Note: the PDK is modified. The flow below ran on IHP SG13G2 with a modified .lib file, in which the cells' delays, pin capacitances and power were randomly rescaled. The results are therefore not those of the original IHP SG13G2. The other PDK files (.lef, .gds, wire RC) are unchanged.

## src/rtl/mcla20_share_arb.sv

```systemverilog
// Round-robin front end for one shared 20-bit adder: grants one requester per cycle,
// drives the adder from it and captures the 21-bit sum plus ID in a one-entry response register.
module mcla20_share_arb #(
    parameter int NREQ = 4,
    parameter int IDW  = 2
) (
    input  logic              clk,
    input  logic              rst,
    input  logic [NREQ-1:0]   req_valid,
    output logic [NREQ-1:0]   req_ready,
    input  logic [NREQ*20-1:0] req_a,
    input  logic [NREQ*20-1:0] req_b,
    output logic [19:0]       add_a,
    output logic [19:0]       add_b,
    input  logic [20:0]       add_s,
    output logic              rsp_valid,
    input  logic              rsp_ready,
    output logic [20:0]       rsp_sum,
    output logic [IDW-1:0]    rsp_id,
    output logic [15:0]       busy_cnt
);

    // Handshakes: a transfer happens on a rising edge where valid and ready are both 1.
    // Request side: req_ready is combinational and one-hot for the granted requester.
    // Response side: rsp_valid stays high with stable data until rsp_ready is seen.
    typedef enum logic {EMPTY = 1'b0, FULL = 1'b1} rsp_state_e;

    rsp_state_e     state_q, state_d;
    logic [IDW-1:0] rr_q, rr_d;
    logic [20:0]    sum_q, sum_d;
    logic [IDW-1:0] id_q, id_d;
    logic [15:0]    cnt_q, cnt_d;
    logic [19:0]    add_a_q, add_a_d;
    logic [19:0]    add_b_q, add_b_d;

    logic           can_issue;
    logic           gnt_any;
    logic [IDW-1:0] gnt_idx;
    logic           rsp_hs;

    function automatic logic [IDW-1:0] wrap_idx(input logic [IDW-1:0] base, input int k);
        int s;
        s = int'(base) + k;
        if (s >= NREQ) s = s - NREQ;
        return IDW'(s);
    endfunction

    always_comb begin
        can_issue = (state_q == EMPTY) || rsp_ready;
        gnt_any   = 1'b0;
        gnt_idx   = '0;
        req_ready = '0;
        for (int k = 0; k < NREQ; k++) begin
            if (can_issue && !gnt_any && req_valid[wrap_idx(rr_q, k)]) begin
                gnt_any = 1'b1;
                gnt_idx = wrap_idx(rr_q, k);
            end
        end
        if (gnt_any) req_ready[gnt_idx] = 1'b1;
    end

    // Operands freeze on idle cycles so the shared adder does not toggle.
    always_comb begin
        add_a_d = add_a_q;
        add_b_d = add_b_q;
        if (gnt_any) begin
            add_a_d = req_a[gnt_idx*20 +: 20];
            add_b_d = req_b[gnt_idx*20 +: 20];
        end
    end

    assign add_a  = add_a_d;
    assign add_b  = add_b_d;
    assign rsp_hs = (state_q == FULL) && rsp_ready;

    always_comb begin
        state_d = state_q;
        rr_d    = rr_q;
        sum_d   = sum_q;
        id_d    = id_q;
        cnt_d   = cnt_q;
        if (gnt_any) begin
            state_d = FULL;
            sum_d   = add_s;
            id_d    = gnt_idx;
            rr_d    = wrap_idx(gnt_idx, 1);
        end else if (rsp_hs) begin
            state_d = EMPTY;
        end
        if (rsp_hs && (cnt_q != 16'hFFFF)) cnt_d = cnt_q + 16'd1;
    end

    always_ff @(posedge clk) begin
        if (rst) begin
            state_q <= EMPTY;
            rr_q    <= '0;
            sum_q   <= '0;
            id_q    <= '0;
            cnt_q   <= '0;
            add_a_q <= '0;
            add_b_q <= '0;
        end else begin
            state_q <= state_d;
            rr_q    <= rr_d;
            sum_q   <= sum_d;
            id_q    <= id_d;
            cnt_q   <= cnt_d;
            add_a_q <= add_a_d;
            add_b_q <= add_b_d;
        end
    end

    assign rsp_valid = (state_q == FULL);
    assign rsp_sum   = sum_q;
    assign rsp_id    = id_q;
    assign busy_cnt  = cnt_q;

endmodule

```

## config.mk

```make
export PLATFORM = ihp-sg13g2
export DESIGN_NAME = mcla20_share_arb
export DESIGN_NICKNAME = d
export VERILOG_FILES = /design/src/rtl/mcla20_share_arb.sv
export SDC_FILE = /design/constraint.sdc
export NUM_CORES = 1
export LEC_CHECK = 0
export BUFFER_PORTS_ARGS = -buffer_cell sg13g2_buf_2
export CORE_MARGIN = 22
export CORE_UTILIZATION = 50
export CTS_CLUSTER_DIAMETER = 50
export DETAILED_ROUTE_END_ITERATION = 10
export LIB_FILES = /design/modified/sg13g2_stdcell_typ_1p20V_25C.lib
export PLACE_DENSITY = 0.93
export SYNTH_ARGS = -nofsm -noshare
export SYNTH_HDL_FRONTEND = slang
export SYNTH_SLANG_ARGS = --single-unit
```

## constraint.sdc

```tcl
create_clock -name clk -period 1.5 [get_ports clk]
set_input_delay 0.225 -clock clk [delete_from_list [all_inputs] [get_ports clk]]
set_output_delay 0.225 -clock clk [all_outputs]
set_load 0.005 [all_outputs]
```

## ihp-sg13g2_excerpts/config.mk

```make
# Excerpt of ihp-sg13g2/config.mk
# The design's config.mk overrides what is set with ?=.
export DONT_USE_CELLS += \
sg13g2_lgcp_1 \
sg13g2_sighold \
sg13g2_slgcp_1 \
sg13g2_dfrbp_2
export CORE_MARGIN ?= 17.5
export PLACE_DENSITY ?= 0.65
export MIN_ROUTING_LAYER    ?= Metal2
export MAX_ROUTING_LAYER    ?= Metal5
```

## ihp-sg13g2_excerpts/tech.lef

```lef
# Excerpt of ihp-sg13g2/lef/sg13g2_tech.lef
LAYER Metal1
  TYPE ROUTING ;
  DIRECTION HORIZONTAL ;
  PITCH 0.42 ;
  WIDTH 0.16 ;
END Metal1
LAYER Metal2
  TYPE ROUTING ;
  DIRECTION VERTICAL ;
  PITCH 0.48 ;
  WIDTH 0.20 ;
END Metal2
LAYER Metal3
  TYPE ROUTING ;
  DIRECTION HORIZONTAL ;
  PITCH 0.42 ;
  WIDTH 0.20 ;
END Metal3
LAYER Metal4
  TYPE ROUTING ;
  DIRECTION VERTICAL ;
  PITCH 0.48 ;
  WIDTH 0.20 ;
END Metal4
LAYER Metal5
  TYPE ROUTING ;
  DIRECTION HORIZONTAL ;
  PITCH 0.42 ;
  WIDTH 0.20 ;
END Metal5
# Excerpt of ihp-sg13g2/lef/sg13g2_stdcell.lef
SITE CoreSite
  CLASS CORE ;
  SIZE 0.48 BY 3.78 ;
END CoreSite
```

## ihp-sg13g2_excerpts/setRC.tcl

```tcl
# Excerpt of ihp-sg13g2/setRC.tcl
# Resistance in kohm and capacitance in pF, per um of wire. Final timing uses extracted values instead.
set_layer_rc -layer Metal2 -resistance 2.53519E-03 -capacitance 1.69121E-04
set_layer_rc -layer Metal3 -resistance 1.54329E-03 -capacitance 1.82832E-04
set_layer_rc -layer Metal4 -resistance 6.31424E-04 -capacitance 1.66454E-04
set_layer_rc -layer Metal5 -resistance 6.84051E-04 -capacitance 8.57431E-05
set_wire_rc -signal -resistance 2.07259E-03 -capacitance 1.73072E-04
set_wire_rc -clock -resistance 2.48603E-03 -capacitance 1.44812E-04
```

## ihp-sg13g2_excerpts/modified/cells.lib

```liberty
/* modified .lib: these are not the original PDK's values */
/* An excerpt, not the whole library; the values are the modified ones that the flow read. It holds,
   for a selection of cell families, the type with the most total area after synthesis (run 1). Some
   cells of the worst setup path after synthesis (run 1) are included. Delay tables are given for
   some arcs of that path, cut to the rows and columns near its slews and loads. Where several
   tables fit an arc's edges, the slowest sets its delay; tables that set no delay on this path are
   left out. Further tables are examples, with their first few index points only. Everything else is
   left out. */
/* /design/modified/sg13g2_stdcell_typ_1p20V_25C.lib (modified) */
library (sg13g2_stdcell_typ_1p20V_25C) {
  delay_model : table_lookup;
  capacitive_load_unit (1,pf);
  leakage_power_unit : "1pW";
  time_unit : "1ns";
  voltage_unit : "1V";
  nom_voltage : 1.2;
  power_lut_template (POWER_7x7ds1) {
    variable_1 : input_transition_time;
    variable_2 : total_output_net_capacitance;
  }
  lu_table_template (TIMING_DELAY_7x7ds1) {
    variable_1 : input_net_transition;
    variable_2 : total_output_net_capacitance;
  }
  power_lut_template (passive_POWER_7x1ds1) {
    variable_1 : input_transition_time;
  }
  cell (sg13g2_a21oi_1) {
    area : 9.072;
    cell_leakage_power : 178.584;
    pin (Y) {
      direction : "output";
      function : "!((A1*A2)+B1)";
      internal_power () {
        related_pin : "B1";
        rise_power (POWER_7x7ds1) {
          index_1 ("0.0186, 0.0966, 0.174");
          index_2 ("0.001, 0.0234, 0.039");
          values ( \
            "0.00200635, 0.00240666, 0.00236973", \
            "0.00195317, 0.00218401, 0.00222698", \
            "0.00209094, 0.00211552, 0.00216876" \
          );
        }
      }
    }
    pin (A1) {
      direction : "input";
      capacitance : 0.00283308;
    }
    pin (A2) {
      direction : "input";
      capacitance : 0.00286652;
    }
    pin (B1) {
      direction : "input";
      capacitance : 0.00270559;
    }
  }
  cell (sg13g2_a221oi_1) {
    area : 14.5152;
    pin (Y) {
      direction : "output";
      function : "!((A1*A2)+(B1*B2)+C1)";
      timing () {
        related_pin : "A2";
        timing_sense : negative_unate;
        timing_type : combinational;
        when : "(A1 * B1 * !B2 * !C1)";
        cell_rise (TIMING_DELAY_7x7ds1) {
          index_1 ("0.0186, 0.0966, 0.174");
          index_2 ("0.001, 0.0234");
          values ( \
            "0.136414, 0.366021", \
            "0.171221, 0.402273", \
            "0.194867, 0.429205" \
          );
        }
      }
    }
    pin (A1) {
      direction : "input";
      capacitance : 0.00278856;
    }
    pin (A2) {
      direction : "input";
      capacitance : 0.00282232;
    }
    pin (B1) {
      direction : "input";
      capacitance : 0.00274906;
    }
    pin (B2) {
      direction : "input";
      capacitance : 0.00283935;
    }
    pin (C1) {
      direction : "input";
      capacitance : 0.00268455;
    }
  }
  cell (sg13g2_and3_1) {
    area : 12.7008;
    cell_leakage_power : 205.327;
    pin (X) {
      direction : "output";
      function : "(A*B*C)";
      timing () {
        related_pin : "A";
        timing_sense : positive_unate;
        timing_type : combinational;
        cell_rise (TIMING_DELAY_7x7ds1) {
          index_1 ("0.0186, 0.0966");
          index_2 ("0.001, 0.0234");
          values ( \
            "0.0629303, 0.115856", \
            "0.08519, 0.138473" \
          );
        }
      }
    }
    pin (A) {
      direction : "input";
      capacitance : 0.00223143;
    }
    pin (B) {
      direction : "input";
      capacitance : 0.00221268;
    }
    pin (C) {
      direction : "input";
      capacitance : 0.00221978;
    }
  }
  cell (sg13g2_buf_1) {
    area : 7.2576;
    cell_leakage_power : 167.682;
    pin (X) {
      direction : "output";
      function : "A";
    }
    pin (A) {
      direction : "input";
      capacitance : 0.00187861;
    }
  }
  cell (sg13g2_buf_2) {
    area : 9.072;
    pin (X) {
      direction : "output";
      function : "A";
      timing () {
        related_pin : "A";
        timing_sense : positive_unate;
        timing_type : combinational;
        cell_rise (TIMING_DELAY_7x7ds1) {
          index_1 ("0.0186, 0.0966, 0.174");
          index_2 ("0.001, 0.0468");
          values ( \
            "0.0392478, 0.0883414", \
            "0.0654559, 0.115306", \
            "0.0824131, 0.1333" \
          );
        }
      }
    }
    pin (A) {
      direction : "input";
      capacitance : 0.00217399;
    }
  }
  cell (sg13g2_dfrbpq_1) {
    area : 48.9888;
    cell_leakage_power : 821.931;
    pin (Q) {
      direction : "output";
      function : "IQ";
      timing () {
        related_pin : "CLK";
        timing_sense : non_unate;
        timing_type : rising_edge;
        cell_rise (TIMING_DELAY_7x7ds1) {
          index_1 ("0.0186, 0.0966");
          index_2 ("0.001, 0.0234");
          values ( \
            "0.134428, 0.190538", \
            "0.166739, 0.223344" \
          );
        }
      }
    }
    pin (CLK) {
      direction : "input";
      capacitance : 0.00202187;
      internal_power () {
        rise_power (passive_POWER_7x1ds1) {
          index_1 ("0.0186, 0.0966, 0.174");
          values ( \
            "0.00784323, 0.00756895, 0.0075877" \
          );
        }
      }
    }
    pin (D) {
      direction : "input";
      capacitance : 0.00103632;
    }
    pin (RESET_B) {
      direction : "input";
      capacitance : 0.00371326;
    }
    ff (IQ,IQN) {
      clear : "RESET_B'";
      clocked_on : "CLK";
      next_state : "D";
    }
  }
  cell (sg13g2_inv_1) {
    area : 5.4432;
    cell_leakage_power : 109.626;
    pin (Y) {
      direction : "output";
      function : "!(A)";
      timing () {
        related_pin : "A";
        timing_sense : negative_unate;
        timing_type : combinational;
        cell_fall (TIMING_DELAY_7x7ds1) {
          index_1 ("0.0186, 0.0966");
          index_2 ("0.001, 0.0234");
          values ( \
            "0.0230652, 0.0836919", \
            "0.0460337, 0.136706" \
          );
        }
      }
    }
    pin (A) {
      direction : "input";
      capacitance : 0.00286745;
    }
  }
  cell (sg13g2_mux2_1) {
    area : 18.144;
    cell_leakage_power : 364.582;
    pin (X) {
      direction : "output";
      function : "(!S*A0)+(S*A1)";
      timing () {
        related_pin : "A0";
        timing_sense : positive_unate;
        timing_type : combinational;
        cell_rise (TIMING_DELAY_7x7ds1) {
          index_1 ("0.0186, 0.0966");
          index_2 ("0.001, 0.0234");
          values ( \
            "0.0909821, 0.172309", \
            "0.13188, 0.213591" \
          );
        }
      }
    }
    pin (A0) {
      direction : "input";
      capacitance : 0.00241908;
    }
    pin (A1) {
      direction : "input";
      capacitance : 0.00250961;
    }
    pin (S) {
      direction : "input";
      capacitance : 0.00439377;
    }
  }
  cell (sg13g2_nand2_1) {
    area : 7.2576;
    cell_leakage_power : 117.806;
    pin (Y) {
      direction : "output";
      function : "!(A*B)";
      timing () {
        related_pin : "A";
        timing_sense : negative_unate;
        timing_type : combinational;
        cell_rise (TIMING_DELAY_7x7ds1) {
          index_1 ("0.0186, 0.0966");
          index_2 ("0.001, 0.0234");
          values ( \
            "0.0233995, 0.0894661", \
            "0.0450168, 0.133398" \
          );
        }
      }
    }
    pin (A) {
      direction : "input";
      capacitance : 0.00274163;
    }
    pin (B) {
      direction : "input";
      capacitance : 0.00282921;
    }
  }
  cell (sg13g2_nor3_1) {
    area : 9.072;
    pin (Y) {
      direction : "output";
      function : "!(A+B+C)";
      timing () {
        related_pin : "B";
        timing_sense : negative_unate;
        timing_type : combinational;
        cell_fall (TIMING_DELAY_7x7ds1) {
          index_1 ("0.0186, 0.0966");
          index_2 ("0.001, 0.0234");
          values ( \
            "0.0284546, 0.0798831", \
            "0.0577515, 0.128352" \
          );
        }
      }
    }
    pin (A) {
      direction : "input";
      capacitance : 0.00301098;
    }
    pin (B) {
      direction : "input";
      capacitance : 0.00302226;
    }
    pin (C) {
      direction : "input";
      capacitance : 0.00289876;
    }
  }
  cell (sg13g2_nor4_1) {
    area : 10.8864;
    cell_leakage_power : 163.609;
    pin (Y) {
      direction : "output";
      function : "!(A+B+C+D)";
      internal_power () {
        related_pin : "D";
        rise_power (POWER_7x7ds1) {
          index_1 ("0.0186, 0.0966, 0.174");
          index_2 ("0.001, 0.0234");
          values ( \
            "0.00445195, 0.00483108", \
            "0.00424317, 0.00454541", \
            "0.00436778, 0.00446056" \
          );
        }
      }
    }
    pin (A) {
      direction : "input";
      capacitance : 0.00298675;
    }
    pin (B) {
      direction : "input";
      capacitance : 0.003003;
    }
    pin (C) {
      direction : "input";
      capacitance : 0.00297233;
    }
    pin (D) {
      direction : "input";
      capacitance : 0.00283259;
    }
  }
  cell (sg13g2_o21ai_1) {
    area : 9.072;
    cell_leakage_power : 144.37;
    pin (Y) {
      direction : "output";
      function : "!((A1+A2)*B1)";
      timing () {
        related_pin : "A1";
        timing_sense : negative_unate;
        timing_type : combinational;
        cell_rise (TIMING_DELAY_7x7ds1) {
          index_1 ("0.0186, 0.0966, 0.174");
          index_2 ("0.001, 0.0234, 0.039");
          values ( \
            "0.0655047, 0.219154, 0.324364", \
            "0.0934413, 0.250911, 0.356399", \
            "0.111606, 0.27809, 0.383963" \
          );
        }
      }
    }
    pin (A1) {
      direction : "input";
      capacitance : 0.00236009;
    }
    pin (A2) {
      direction : "input";
      capacitance : 0.00233842;
    }
    pin (B1) {
      direction : "input";
      capacitance : 0.00224674;
    }
  }
  cell (sg13g2_or2_1) {
    area : 9.072;
    cell_leakage_power : 112.597;
    pin (X) {
      direction : "output";
      function : "(A+B)";
      timing () {
        related_pin : "B";
        timing_sense : positive_unate;
        timing_type : combinational;
        cell_rise (TIMING_DELAY_7x7ds1) {
          index_1 ("0.0186, 0.0966, 0.174, 0.3294");
          index_2 ("0.001, 0.0234");
          values ( \
            "0.0490593, 0.110747", \
            "0.0811827, 0.143526", \
            "0.101325, 0.164461", \
            "0.129177, 0.195574" \
          );
        }
      }
    }
    pin (A) {
      direction : "input";
      capacitance : 0.00199969;
    }
    pin (B) {
      direction : "input";
      capacitance : 0.00186067;
    }
  }
  cell (sg13g2_tiehi) {
    area : 7.2576;
    cell_leakage_power : 88.2605;
    pin (L_HI) {
      direction : "output";
      function : "1";
    }
  }
  cell (sg13g2_xor2_1) {
    area : 14.5152;
    cell_leakage_power : 251.351;
    pin (X) {
      direction : "output";
      function : "(A^B)";
      timing () {
        related_pin : "A";
        timing_sense : non_unate;
        timing_type : combinational;
        cell_rise (TIMING_DELAY_7x7ds1) {
          index_1 ("0.0186, 0.0966");
          index_2 ("0.001, 0.0234");
          values ( \
            "0.0416956, 0.135374", \
            "0.0620111, 0.158875" \
          );
        }
      }
    }
    pin (A) {
      direction : "input";
      capacitance : 0.00390678;
    }
    pin (B) {
      direction : "input";
      capacitance : 0.00349221;
    }
  }
}
```

The following results are with the modified .lib, not the original.
# The excerpt's cells in the synthesized netlist (run 1)
# synth_cells_by_type
cell,n,total_area_um2
dfrbpq_1,82,4017.1
nor4_1,75,816.5
nor3_1,82,743.9
a21oi_1,71,644.1
and3_1,41,520.7
o21ai_1,46,417.3
nand2_1,49,355.6
buf_1,41,297.6
inv_1,47,255.8
buf_2,20,181.4
xor2_1,7,101.6
a221oi_1,3,43.5
mux2_1,2,36.3
or2_1,2,18.1
tiehi,1,7.3
other types (15),154,1429.7
total,723,9886.6

# Cell delays on the worst setup path before layout (run 1)
# Ideal clock, no wire load.
# synth_path_start
kind,input port to output port
port_arrival_ns,0.2250
# synth_arcs
cell,arc,edges,in_slew_ns,load_cap_pF,cell_delay_ns
buf_4,A to X,rise to rise,0.0000,0.0167,0.0516
inv_1,A to Y,rise to fall,0.0233,0.0084,0.0450
a221oi_1,A2 to Y,fall to rise,0.0377,0.0044,0.1796
or2_1,B to X,rise to rise,0.1431,0.0022,0.0967
buf_2,A to X,rise to rise,0.0233,0.0236,0.0651
buf_4,A to X,rise to rise,0.0413,0.0356,0.0780
nor3_1,B to Y,rise to fall,0.0369,0.0060,0.0479
nor4_1,A to Y,fall to rise,0.0355,0.0050,0.1758
# synth_path_end
arrival_ns,0.9645
required_time_ns,1.2750
setup_slack_ns,0.3105

The following results are with the modified .lib, not the original.
==> results.sh, run 1 <==
export IMPL_tap_cell_count=0
export IMPL_grt_pass1_vias=6568
export IMPL_crit_start="rr_q[1]$_SDFFE_PP0P_"
export IMPL_drc=0
export IMPL_drive_gt1_frac=0.446
export IMPL_grt_max_degree=17
export IMPL_post_synth_num_cell_types=30
export IMPL_min_period_ps=1500
export IMPL_multi_input_area_mm2=0.00596
export IMPL_nets=1346
export IMPL_synth_xor_xnor_area_share=0.0191
export IMPL_power_density_mw_per_mm2=440
export IMPL_cp_arrival_ps=1280
export IMPL_setup_viol=1
export IMPL_synthDominantCellAreaShare=0.406
export IMPL_worstPathCellList="inv_4 > a221oi_1 > buf_1 > buf_2 > buf_4 > buf_2 > and3_1 > nor3_2 > nor4_2 > buf_2"
export IMPL_antenna_found_initial=0
export IMPL_fin_crit_sh=1.00
export IMPL_place_hpwl_um=25600
export IMPL_cp_required_ps=1270
export IMPL_area_growth_pct=58.7
export IMPL_crit_path_end_kind="primary output"
export IMPL_status="complete, but fails checks"
export IMPL_fillers=750
export IMPL_crit_top_cell="buf_2"
export IMPL_start_util=0.504
export IMPL_synthFlopType="dfrbpq_1"
export IMPL_r2r_setup_slack_ps=300
export IMPL_start_kind="flip-flop"
export IMPL_finalWeightedCongestion=0.630
export IMPL_path_max_fanout=8
export IMPL_cap_violations=0
export IMPL_port_buffers=271
export IMPL_min_delay_path_class="input pin to flip-flop"
export IMPL_path_class="flip-flop to primary output"
export IMPL_rsz0062_at_grt="yes"
export IMPL_drt_pass1_iter_count=5
export IMPL_placed_cells=1110
export IMPL_avgSynthCellArea_um2=13.7
export IMPL_synth_area_leader_cell="dfrbpq_1"
export IMPL_wl_um=35300
export IMPL_numCtsBuffers=17
export IMPL_yosysMostFrequentCell="nor2_1"
export IMPL_synth_comb_area_leader="simple AND/OR/NAND/NOR gates"
export IMPL_ys_seq_elements=82
export IMPL_clock_sinks=82
export IMPL_setup_slack_ps=-1.38
export IMPL_yosys_warnings=1
export IMPL_syn_area_mm2=0.00989
export IMPL_totalPowerFinal_w=0.00690
export IMPL_holdCritStartpoint="rst"
export IMPL_p_leak_nw=586
export IMPL_violations="fanout limit, setup timing"
export IMPL_fin_skew_ps=6.63
export IMPL_die_area_mm2=0.0341
export IMPL_reg2reg_from="rr_q[1]$_SDFFE_PP0P_"
export IMPL_slew_viol_final=0
export IMPL_relSlewSlack=0.876
export IMPL_synth_compound_area_share=0.114
export IMPL_cts_htree_levels=4
export IMPL_synth_top_cells_by_count="nor2_1 (85), dfrbpq_1 (82), nor3_1 (82), nor4_1 (75), a21oi_1 (71)"
export IMPL_stdcell_count=1170
export IMPL_die_y_um=185
export IMPL_drv_fanout=1
export IMPL_worst_path_largest_cell_delay_ps=190
export IMPL_syn_instance_count=723
export IMPL_postLayoutCoreUtil=0.801
export IMPL_die_w_um=185
export IMPL_synthTopCellsByArea="dfrbpq_1 (41%), nor4_1 (8.3%), nor3_1 (7.5%)"
export IMPL_r2r_cells=11
export IMPL_clock_path_buffers=2
export IMPL_hold_viol=0
export IMPL_cts_tree="built"
export IMPL_seq_area_mm2=0.00402
export IMPL_root_buffer="buf_8"
export IMPL_ys_seq_area_frac=0.406
export IMPL_avgRoutedWirePerCell_um=30.2
export IMPL_gr_usage_all_layers=0.121
export IMPL_grt_pass1_wl_um=46200
export IMPL_core_region_area_mm2=0.0196
export IMPL_row_count=37
export IMPL_synth_mux_area_frac=0.00367
export IMPL_antenna_cells=0
export IMPL_grt_remaining_overflow=0
export IMPL_ir_worst_vdd_mv=23.4
export IMPL_ant_nets=0
export IMPL_clk_latency_ps=180
export IMPL_fmax_mhz=666
export IMPL_synth_simple_area_share=0.367
export IMPL_crit_slowest_cell="dfrbpq_2"
export IMPL_clkTransAtPathRegs_ps=20
export IMPL_vias=7087
export IMPL_viasPerCell=6.06
export IMPL_drtIter0Drc=519
export IMPL_ios=272
export IMPL_worst_pin_slew_ps=310
export IMPL_hold_depth=2
## placed cells by master, fill, tap and decap left out
cell	Yosys	routed
dfrbpq_1	82	80
o21ai_1	46	46
a22oi_1	1	1
xnor2_1	6	6
dfrbpq_2	0	2
inv_4	0	1
nand2_2	1	1
and4_1	1	1
and3_1	41	41
buf_2	20	321
nand2b_1	9	8
nor2b_2	0	1
nor3_1	82	10
buf_16	0	18
nand2b_2	0	1
and2_1	7	7
nand4_1	10	10
buf_8	1	18
nor2_1	85	72
a21oi_1	71	49
mux2_1	2	2
inv_1	47	46
nand2_1	49	49
a21oi_2	1	23
nand3_1	8	8
nor2b_1	8	7
nor4_1	75	50
nor4_2	1	26
or2_1	2	2
a221oi_1	3	3
tiehi	1	82
nor3_2	7	79
xor2_1	7	7
buf_1	41	61
buf_4	8	18
nor2_2	0	13
## repair_timing
action,CTS,global route
pin swaps,5,37
setup buffers,7,22
hold buffers,0,0
setup endpoints to repair,40,40
resized for setup,31,208
## layout make-up
cell class                 count  share of cell area
clock buffer                  31              0.0558
tie                           82              0.0379
sequential                    82               0.256
inverter                      47              0.0166
multi-input combinational    523               0.380
timing repair buffer         405               0.254
## where the power goes
group	total, W	switching [W]	internal [W]
logic	0.00208	0.00106	0.00102
clock network	0.00244	0.000650	0.00179
registers	0.00238	0.0000735	0.00231
total	0.00690	0.00178	0.00512
## state kept, by name, summed over array words and instances (netlist names)
name	count
rsp_valid	1
busy_cnt	16
add_a_q	20
rsp_id	2
rr_q	2
rsp_sum	21
add_b_q	20
## per-stage QoR
stage	hold slack [ps]	setup TNS [ps]	area, um^2	worst slack (ps)
2_1_floorplan	260	0	10500	310
3_3_place_gp	260	0	13100	56.8
3_5_place_dp	263	-33.2	13100	-31.6
4_1_cts	161	0	14200	1.90
5_1_grt	165	-791	15700	-77.5
6_report	179	-1.38	15700	-1.38
## path summary, 6_finish.rpt
path,end
worst max-delay path,add_a[1]
worst min-delay path,busy_cnt[15]$_SDFFE_PP0P_
worst max register to register,add_b_q[2]$_SDFF_PP0_
worst min register to register,rsp_sum[15]$_SDFFE_PP0P_
## worst max-delay path, delay by kind of cell (launching register included)
kind            cells  cell delay [ps]
simple gates        3              330
buf+inv             6              420
flops               1              190
compound gates      1              140
## cell families (layout without fill, tap and decap cells)
logic type | Yosys count | count (layout)
compound gates | 122 | 122
xor+xnor | 13 | 13
buf+inv | 117 | 483
flops | 82 | 82
mux | 2 | 2
other cells | 1 | 82
simple gates | 386 | 386
## layer usage
metal   part of all wire  track usage  wire, um  vias up
Metal2              0.52        0.311     18500     3286
Metal3              0.40        0.184     14200      398
Metal1                 -            -         -     3401
Metal4             0.076      0.00494      2690        2
Metal5           0.00048            0        17        -
(Power assumes the default switching activity.)
==> run 2, diff against run 1 <==
CORE_ASPECT_RATIO = 0.6   (was unset)
The following results are with the modified .lib, not the original.
==> results.sh, run 2 (synthesized netlist as in run 1, its figures left out) <==
export IMPL_status="complete, but fails checks"
export IMPL_violations="fanout limit, setup timing"
export IMPL_setup_tns_ps=-152
export IMPL_setup_slack_ps=-66.3
export IMPL_clk_latency_ps=180
export IMPL_drive_gt1_frac=0.392
export IMPL_place_area_mm2=0.0132
export IMPL_fin_crit_sh=1.04
export IMPL_grt_pass1_wl_um=48600
export IMPL_multi_input_area_mm2=0.00575
export IMPL_reg2reg_from="rr_q[1]$_SDFFE_PP0P_"
export IMPL_grt_max_degree=17
export IMPL_path_class="flip-flop to primary output"
export IMPL_ant_nets=0
export IMPL_tap_cell_count=0
export IMPL_mostFrequentLayoutCells="buf_2 (321), buf_1 (111), tiehi (82)"
export IMPL_r2r_cells=18
export IMPL_relSlewSlack=0.883
export IMPL_grt_remaining_overflow=0
export IMPL_viasPerCell=6.07
export IMPL_gr_usage_all_layers=0.123
export IMPL_vias=7289
export IMPL_power_density_mw_per_mm2=443
export IMPL_drtIter0Drc=567
export IMPL_r2r_setup_slack_ps=10
export IMPL_hold_viol=0
export IMPL_row_count=28
export IMPL_finalWeightedCongestion=0.640
export IMPL_die_w_um=226
export IMPL_slew_viol_final=0
export IMPL_drc=0
export IMPL_fmax_mhz=638
export IMPL_crit_start="rr_q[1]$_SDFFE_PP0P_"
export IMPL_cap_violations=0
export IMPL_holdWs_ps=200
export IMPL_crit_path_end="add_b[1]"
export IMPL_avgRoutedWirePerCell_um=30.4
export IMPL_path_max_fanout=8
export IMPL_ir_worst_vdd_mv=15.6
export IMPL_clock_sinks=82
export IMPL_antenna_cells=0
export IMPL_area_growth_pct=55.6
export IMPL_fin_skew_ps=3.37
export IMPL_layout_commonest_cell="buf_2"
export IMPL_start_util=0.515
export IMPL_rsz0062_at_grt="yes"
export IMPL_worst_pin_slew_ps=293
export IMPL_nets=1377
export IMPL_cp_required_ps=1270
export IMPL_totalPowerFinal_w=0.00682
export IMPL_p_leak_nw=550
export IMPL_die_area_mm2=0.0345
export IMPL_drt_pass1_iter_count=5
export IMPL_seq_area_mm2=0.00402
export IMPL_setup_viol=6
export IMPL_die_y_um=153
export IMPL_port_buffers=271
export IMPL_largest_reg_flops=21
export IMPL_fin_area_mm2=0.0154
export IMPL_clkTransAtPathRegs_ps=20
export IMPL_cts_tree="built"
export IMPL_cp_arrival_ps=1340
export IMPL_cts_htree_levels=4
export IMPL_start_kind="flip-flop"
export IMPL_wl_um=36500
export IMPL_root_buffer="buf_8"
export IMPL_min_period_ps=1570
export IMPL_grt_pass1_vias=6773
export IMPL_crit_path_end_kind="primary output"
export IMPL_timing_rr_end="add_a_q[12]$_SDFF_PP0_"
export IMPL_clock_path_buffers=2
export IMPL_antenna_found_initial=0
export IMPL_numCtsBuffers=17
export IMPL_core_region_area_mm2=0.0192
export IMPL_fillers=782
export IMPL_cts_hold_buf=0
export IMPL_place_hpwl_um=26600
export IMPL_ios=272
export IMPL_min_delay_path_class="input pin to flip-flop"
export IMPL_drv_fanout=1
==> run 2: cell count changes in the layout (fill, tap and decap cells not counted), sizes merged <==
| cell | previous run | this run |
|---|---|---|
| buf | 436 | 467 |
==> run 2: critical path, cell delays in order, from the launching register on <==
cell and delay, ps:
dfrbpq_2 190, nor2b_2 120, a22oi_1 100, buf_4 80
buf_2 80, buf_2 80, buf_1 70, a21oi_1 140
nor3_2 80, nor4_1 130, buf_2 90
==> run 2: routing by layer <==
metal,global-route usage,wire length (um),vias to the layer above
Metal1,-,-,3453
Metal2,0.296,17800,3410
Metal3,0.206,16000,418
Metal4,0.000641,2610,8
Metal5,0,54,-
==> run 2: cell type report <==
type	count	share of cell area
clock buffers	31	0.0570
flip-flops and latches	82	0.261
repair buffers	436	0.252
multi-input cells	523	0.374
inverters	47	0.0171
tie cells	82	0.0387
==> run 2: report_power, final <==
part	switching, W	total (W)	internal (W)
clock	0.000644	0.00244	0.00179
combinational	0.00105	0.00199	0.000941
sequential	0.0000785	0.00238	0.00231
total	0.00178	0.00682	0.00504
==> run 2: worst min-delay path by stage <==
stage,cells past startpoint,to,startpoint,slack (ps)
finish,3,rsp_sum[17]$_SDFFE_PP0P_,add_s[17],200
global route,3,rsp_sum[17]$_SDFFE_PP0P_,add_s[17],180
CTS,3,rsp_sum[17]$_SDFFE_PP0P_,add_s[17],180
detailed placement,2,rsp_sum[1]$_SDFFE_PP0P_,rsp_sum[1]$_SDFFE_PP0P_,270
global placement,2,rsp_sum[12]$_SDFFE_PP0P_,rsp_sum[12]$_SDFFE_PP0P_,260
floorplan,2,busy_cnt[2]$_SDFFE_PP0P_,busy_cnt[2]$_SDFFE_PP0P_,260
==> run 2: timing repair <==
item	CTS	global route
cloned	0	0
endpoints found under the setup margin	42	42
pin swaps	6	31
resized for setup	61	102
endpoints found under the hold margin	0	0
setup buffers	2	40
==> run 2: metrics by stage <==
step	instances	worst slack [ps]	util
after global routing	1201	-136	0.801
after floorplan	804	310	-
final	1201	-66.3	0.801
after CTS	1162	-17.7	0.757
after detailed placement	1129	-73.9	0.690
after global placement	1129	25.3	0.690
==> run 3, diff against run 2 <==
MAX_ROUTING_LAYER = Metal4   (was unset)
clock period = 1.8 ns   (was 1.5 ns; I/O delays follow)
The following results are with the modified .lib, not the original.
==> results.sh, run 3 (synthesized netlist as in run 1, its figures left out) <==
export IMPL_violations="fanout limit"
export IMPL_seq_area_mm2=0.00402
export IMPL_drc=0
export IMPL_ir_worst_vdd_mv=5.88
export IMPL_wl_um=31100
export IMPL_largest_reg_flops=21
export IMPL_crit_path_end_kind="primary output"
export IMPL_slew_viol_final=0
export IMPL_tap_cell_count=0
export IMPL_grt_pass1_vias=6560
export IMPL_area_growth_pct=41.3
export IMPL_cp_required_ps=1530
export IMPL_cap_violations=0
export IMPL_grt_max_degree=17
export IMPL_worstPathCellList="inv_1 > a221oi_1 > buf_1 > buf_2 > buf_2 > buf_1 > buf_1 > a21oi_1 > nor3_1 > nor3_1 > buf_2"
export IMPL_core_region_area_mm2=0.0192
export IMPL_port_buffers=271
export IMPL_start_util=0.515
export IMPL_r2r_setup_slack_ps=480
export IMPL_postLayoutCoreUtil=0.727
export IMPL_holdWs_ps=241
export IMPL_dp_slack_ps=117
export IMPL_start_kind="flip-flop"
export IMPL_nets=1312
export IMPL_die_area_mm2=0.0345
export IMPL_fin_skew_ps=3.97
export IMPL_path_class="flip-flop to primary output"
export IMPL_grt_pass1_wl_um=46000
export IMPL_finalWeightedCongestion=0.797
export IMPL_hold_depth=3
export IMPL_reg2reg_from="rr_q[0]$_SDFFE_PP0P_"
export IMPL_min_period_ps=1710
export IMPL_clk_latency_ps=180
export IMPL_drv_fanout=1
export IMPL_ios=272
export IMPL_worst_pin_slew_ps=307
export IMPL_power_density_mw_per_mm2=379
export IMPL_root_buffer="buf_8"
export IMPL_fmax_mhz=583
export IMPL_setup_viol=0
export IMPL_wl_metal2_um=14800
export IMPL_path_max_fanout=8
export IMPL_fillers=925
export IMPL_status="complete, but fails checks"
export IMPL_r2r_cells=8
export IMPL_numCtsBuffers=17
export IMPL_cp_arrival_ps=1440
export IMPL_hold_viol=0
export IMPL_die_y_um=153
export IMPL_crit_slowest_cell="dfrbpq_2"
export IMPL_crit_start="rr_q[1]$_SDFFE_PP0P_"
export IMPL_clkTransAtPathRegs_ps=20
export IMPL_metal4_length_um=1440
export IMPL_place_area_mm2=0.0130
export IMPL_wl_metal3_um=14900
export IMPL_clock_sinks=82
export IMPL_relSlewSlack=0.878
export IMPL_place_hpwl_um=26000
export IMPL_cts_tree="built"
export IMPL_mostFrequentLayoutCells="buf_2 (295), buf_1 (90), nor2_1 (85)"
export IMPL_clock_path_buffers=2
export IMPL_min_delay_path_class="input pin to flip-flop"
export IMPL_rsz0062_at_grt="no"
export IMPL_setup_tns_ps=0
export IMPL_drt_pass1_iter_count=4
export IMPL_grt_remaining_overflow=0
export IMPL_worst_path_largest_cell_delay_ps=180
export IMPL_drtIter0Drc=481
export IMPL_avgRoutedWirePerCell_um=27.4
export IMPL_holdCritStartpoint="add_s[19]"
export IMPL_p_leak_nw=637
export IMPL_ant_nets=0
export IMPL_die_w_um=226
export IMPL_fin_area_mm2=0.0140
export IMPL_antenna_cells=0
export IMPL_cts_htree_levels=4
export IMPL_row_count=28
export IMPL_vias=6575
export IMPL_drive_gt1_frac=0.289
export IMPL_viasPerCell=5.79
export IMPL_antenna_found_initial=0
export IMPL_gr_usage_all_layers=0.162
export IMPL_fin_crit_sh=0.952
export IMPL_layout_commonest_cell="buf_2"
export IMPL_multi_input_area_mm2=0.00502
export IMPL_setup_slack_ps=86.0
-- run 3: cell count changes in the layout (fill, tap and decap cells not counted), moves of 8 or more --
cell	change
buf_2	-26
buf_1	-21
nor4_1	+19
nor3_2	-62
nor3_1	+62
a21oi_1	+8
a21oi_2	-8
nor4_2	-19
buf_4	-15
-- run 3: timing repair --
action	4_1_cts	5_1_grt
endpoints found under the setup margin	0	33
hold buffers	0	0
gates resized for setup	0	6
setup buffers	0	6
-- run 3: worst paths after layout --
| path | endpoint |
|---|---|
| worst max-delay path | add_a[14] |
| worst min-delay path | rsp_sum[19]$_SDFFE_PP0P_ |
| worst max register to register | add_b_q[1]$_SDFF_PP0_ |
| worst min register to register | rsp_sum[7]$_SDFFE_PP0P_ |
-- run 3: layer usage --
layer / global-route usage / share of wire
Metal5: - / 0
Metal4: 0.000769 / 0.046
Metal3: 0.200 / 0.48
Metal2: 0.275 / 0.47
-- run 3: cell type report --
cell class,count,area share
Inverter,47,0.0183
Multi-Input combinational cell,523,0.359
Tie cell,82,0.0426
Timing Repair Buffer,371,0.229
Clock buffer,31,0.0627
Sequential cell,82,0.288
-- run 3: critical path: cells and delay by family (launching register included) --
family | cells | cell delay, ps
flops | 1 | 180
simple gates | 2 | 230
buf+inv | 7 | 590
compound gates | 2 | 270
-- run 3: through the flow --
step	total power [W]	cells
after floorplan	0.00266	804
after global placement	0.00319	1099
after detailed placement	0.00323	1099
after CTS	0.00527	1130
after global routing	0.00552	1136
final	0.00529	1136
-- run 3: power breakdown --
part           switching [W]  internal (W)  total (W)
sequential         0.0000579       0.00192    0.00198
combinational       0.000699      0.000595    0.00129
clock               0.000519       0.00149    0.00201
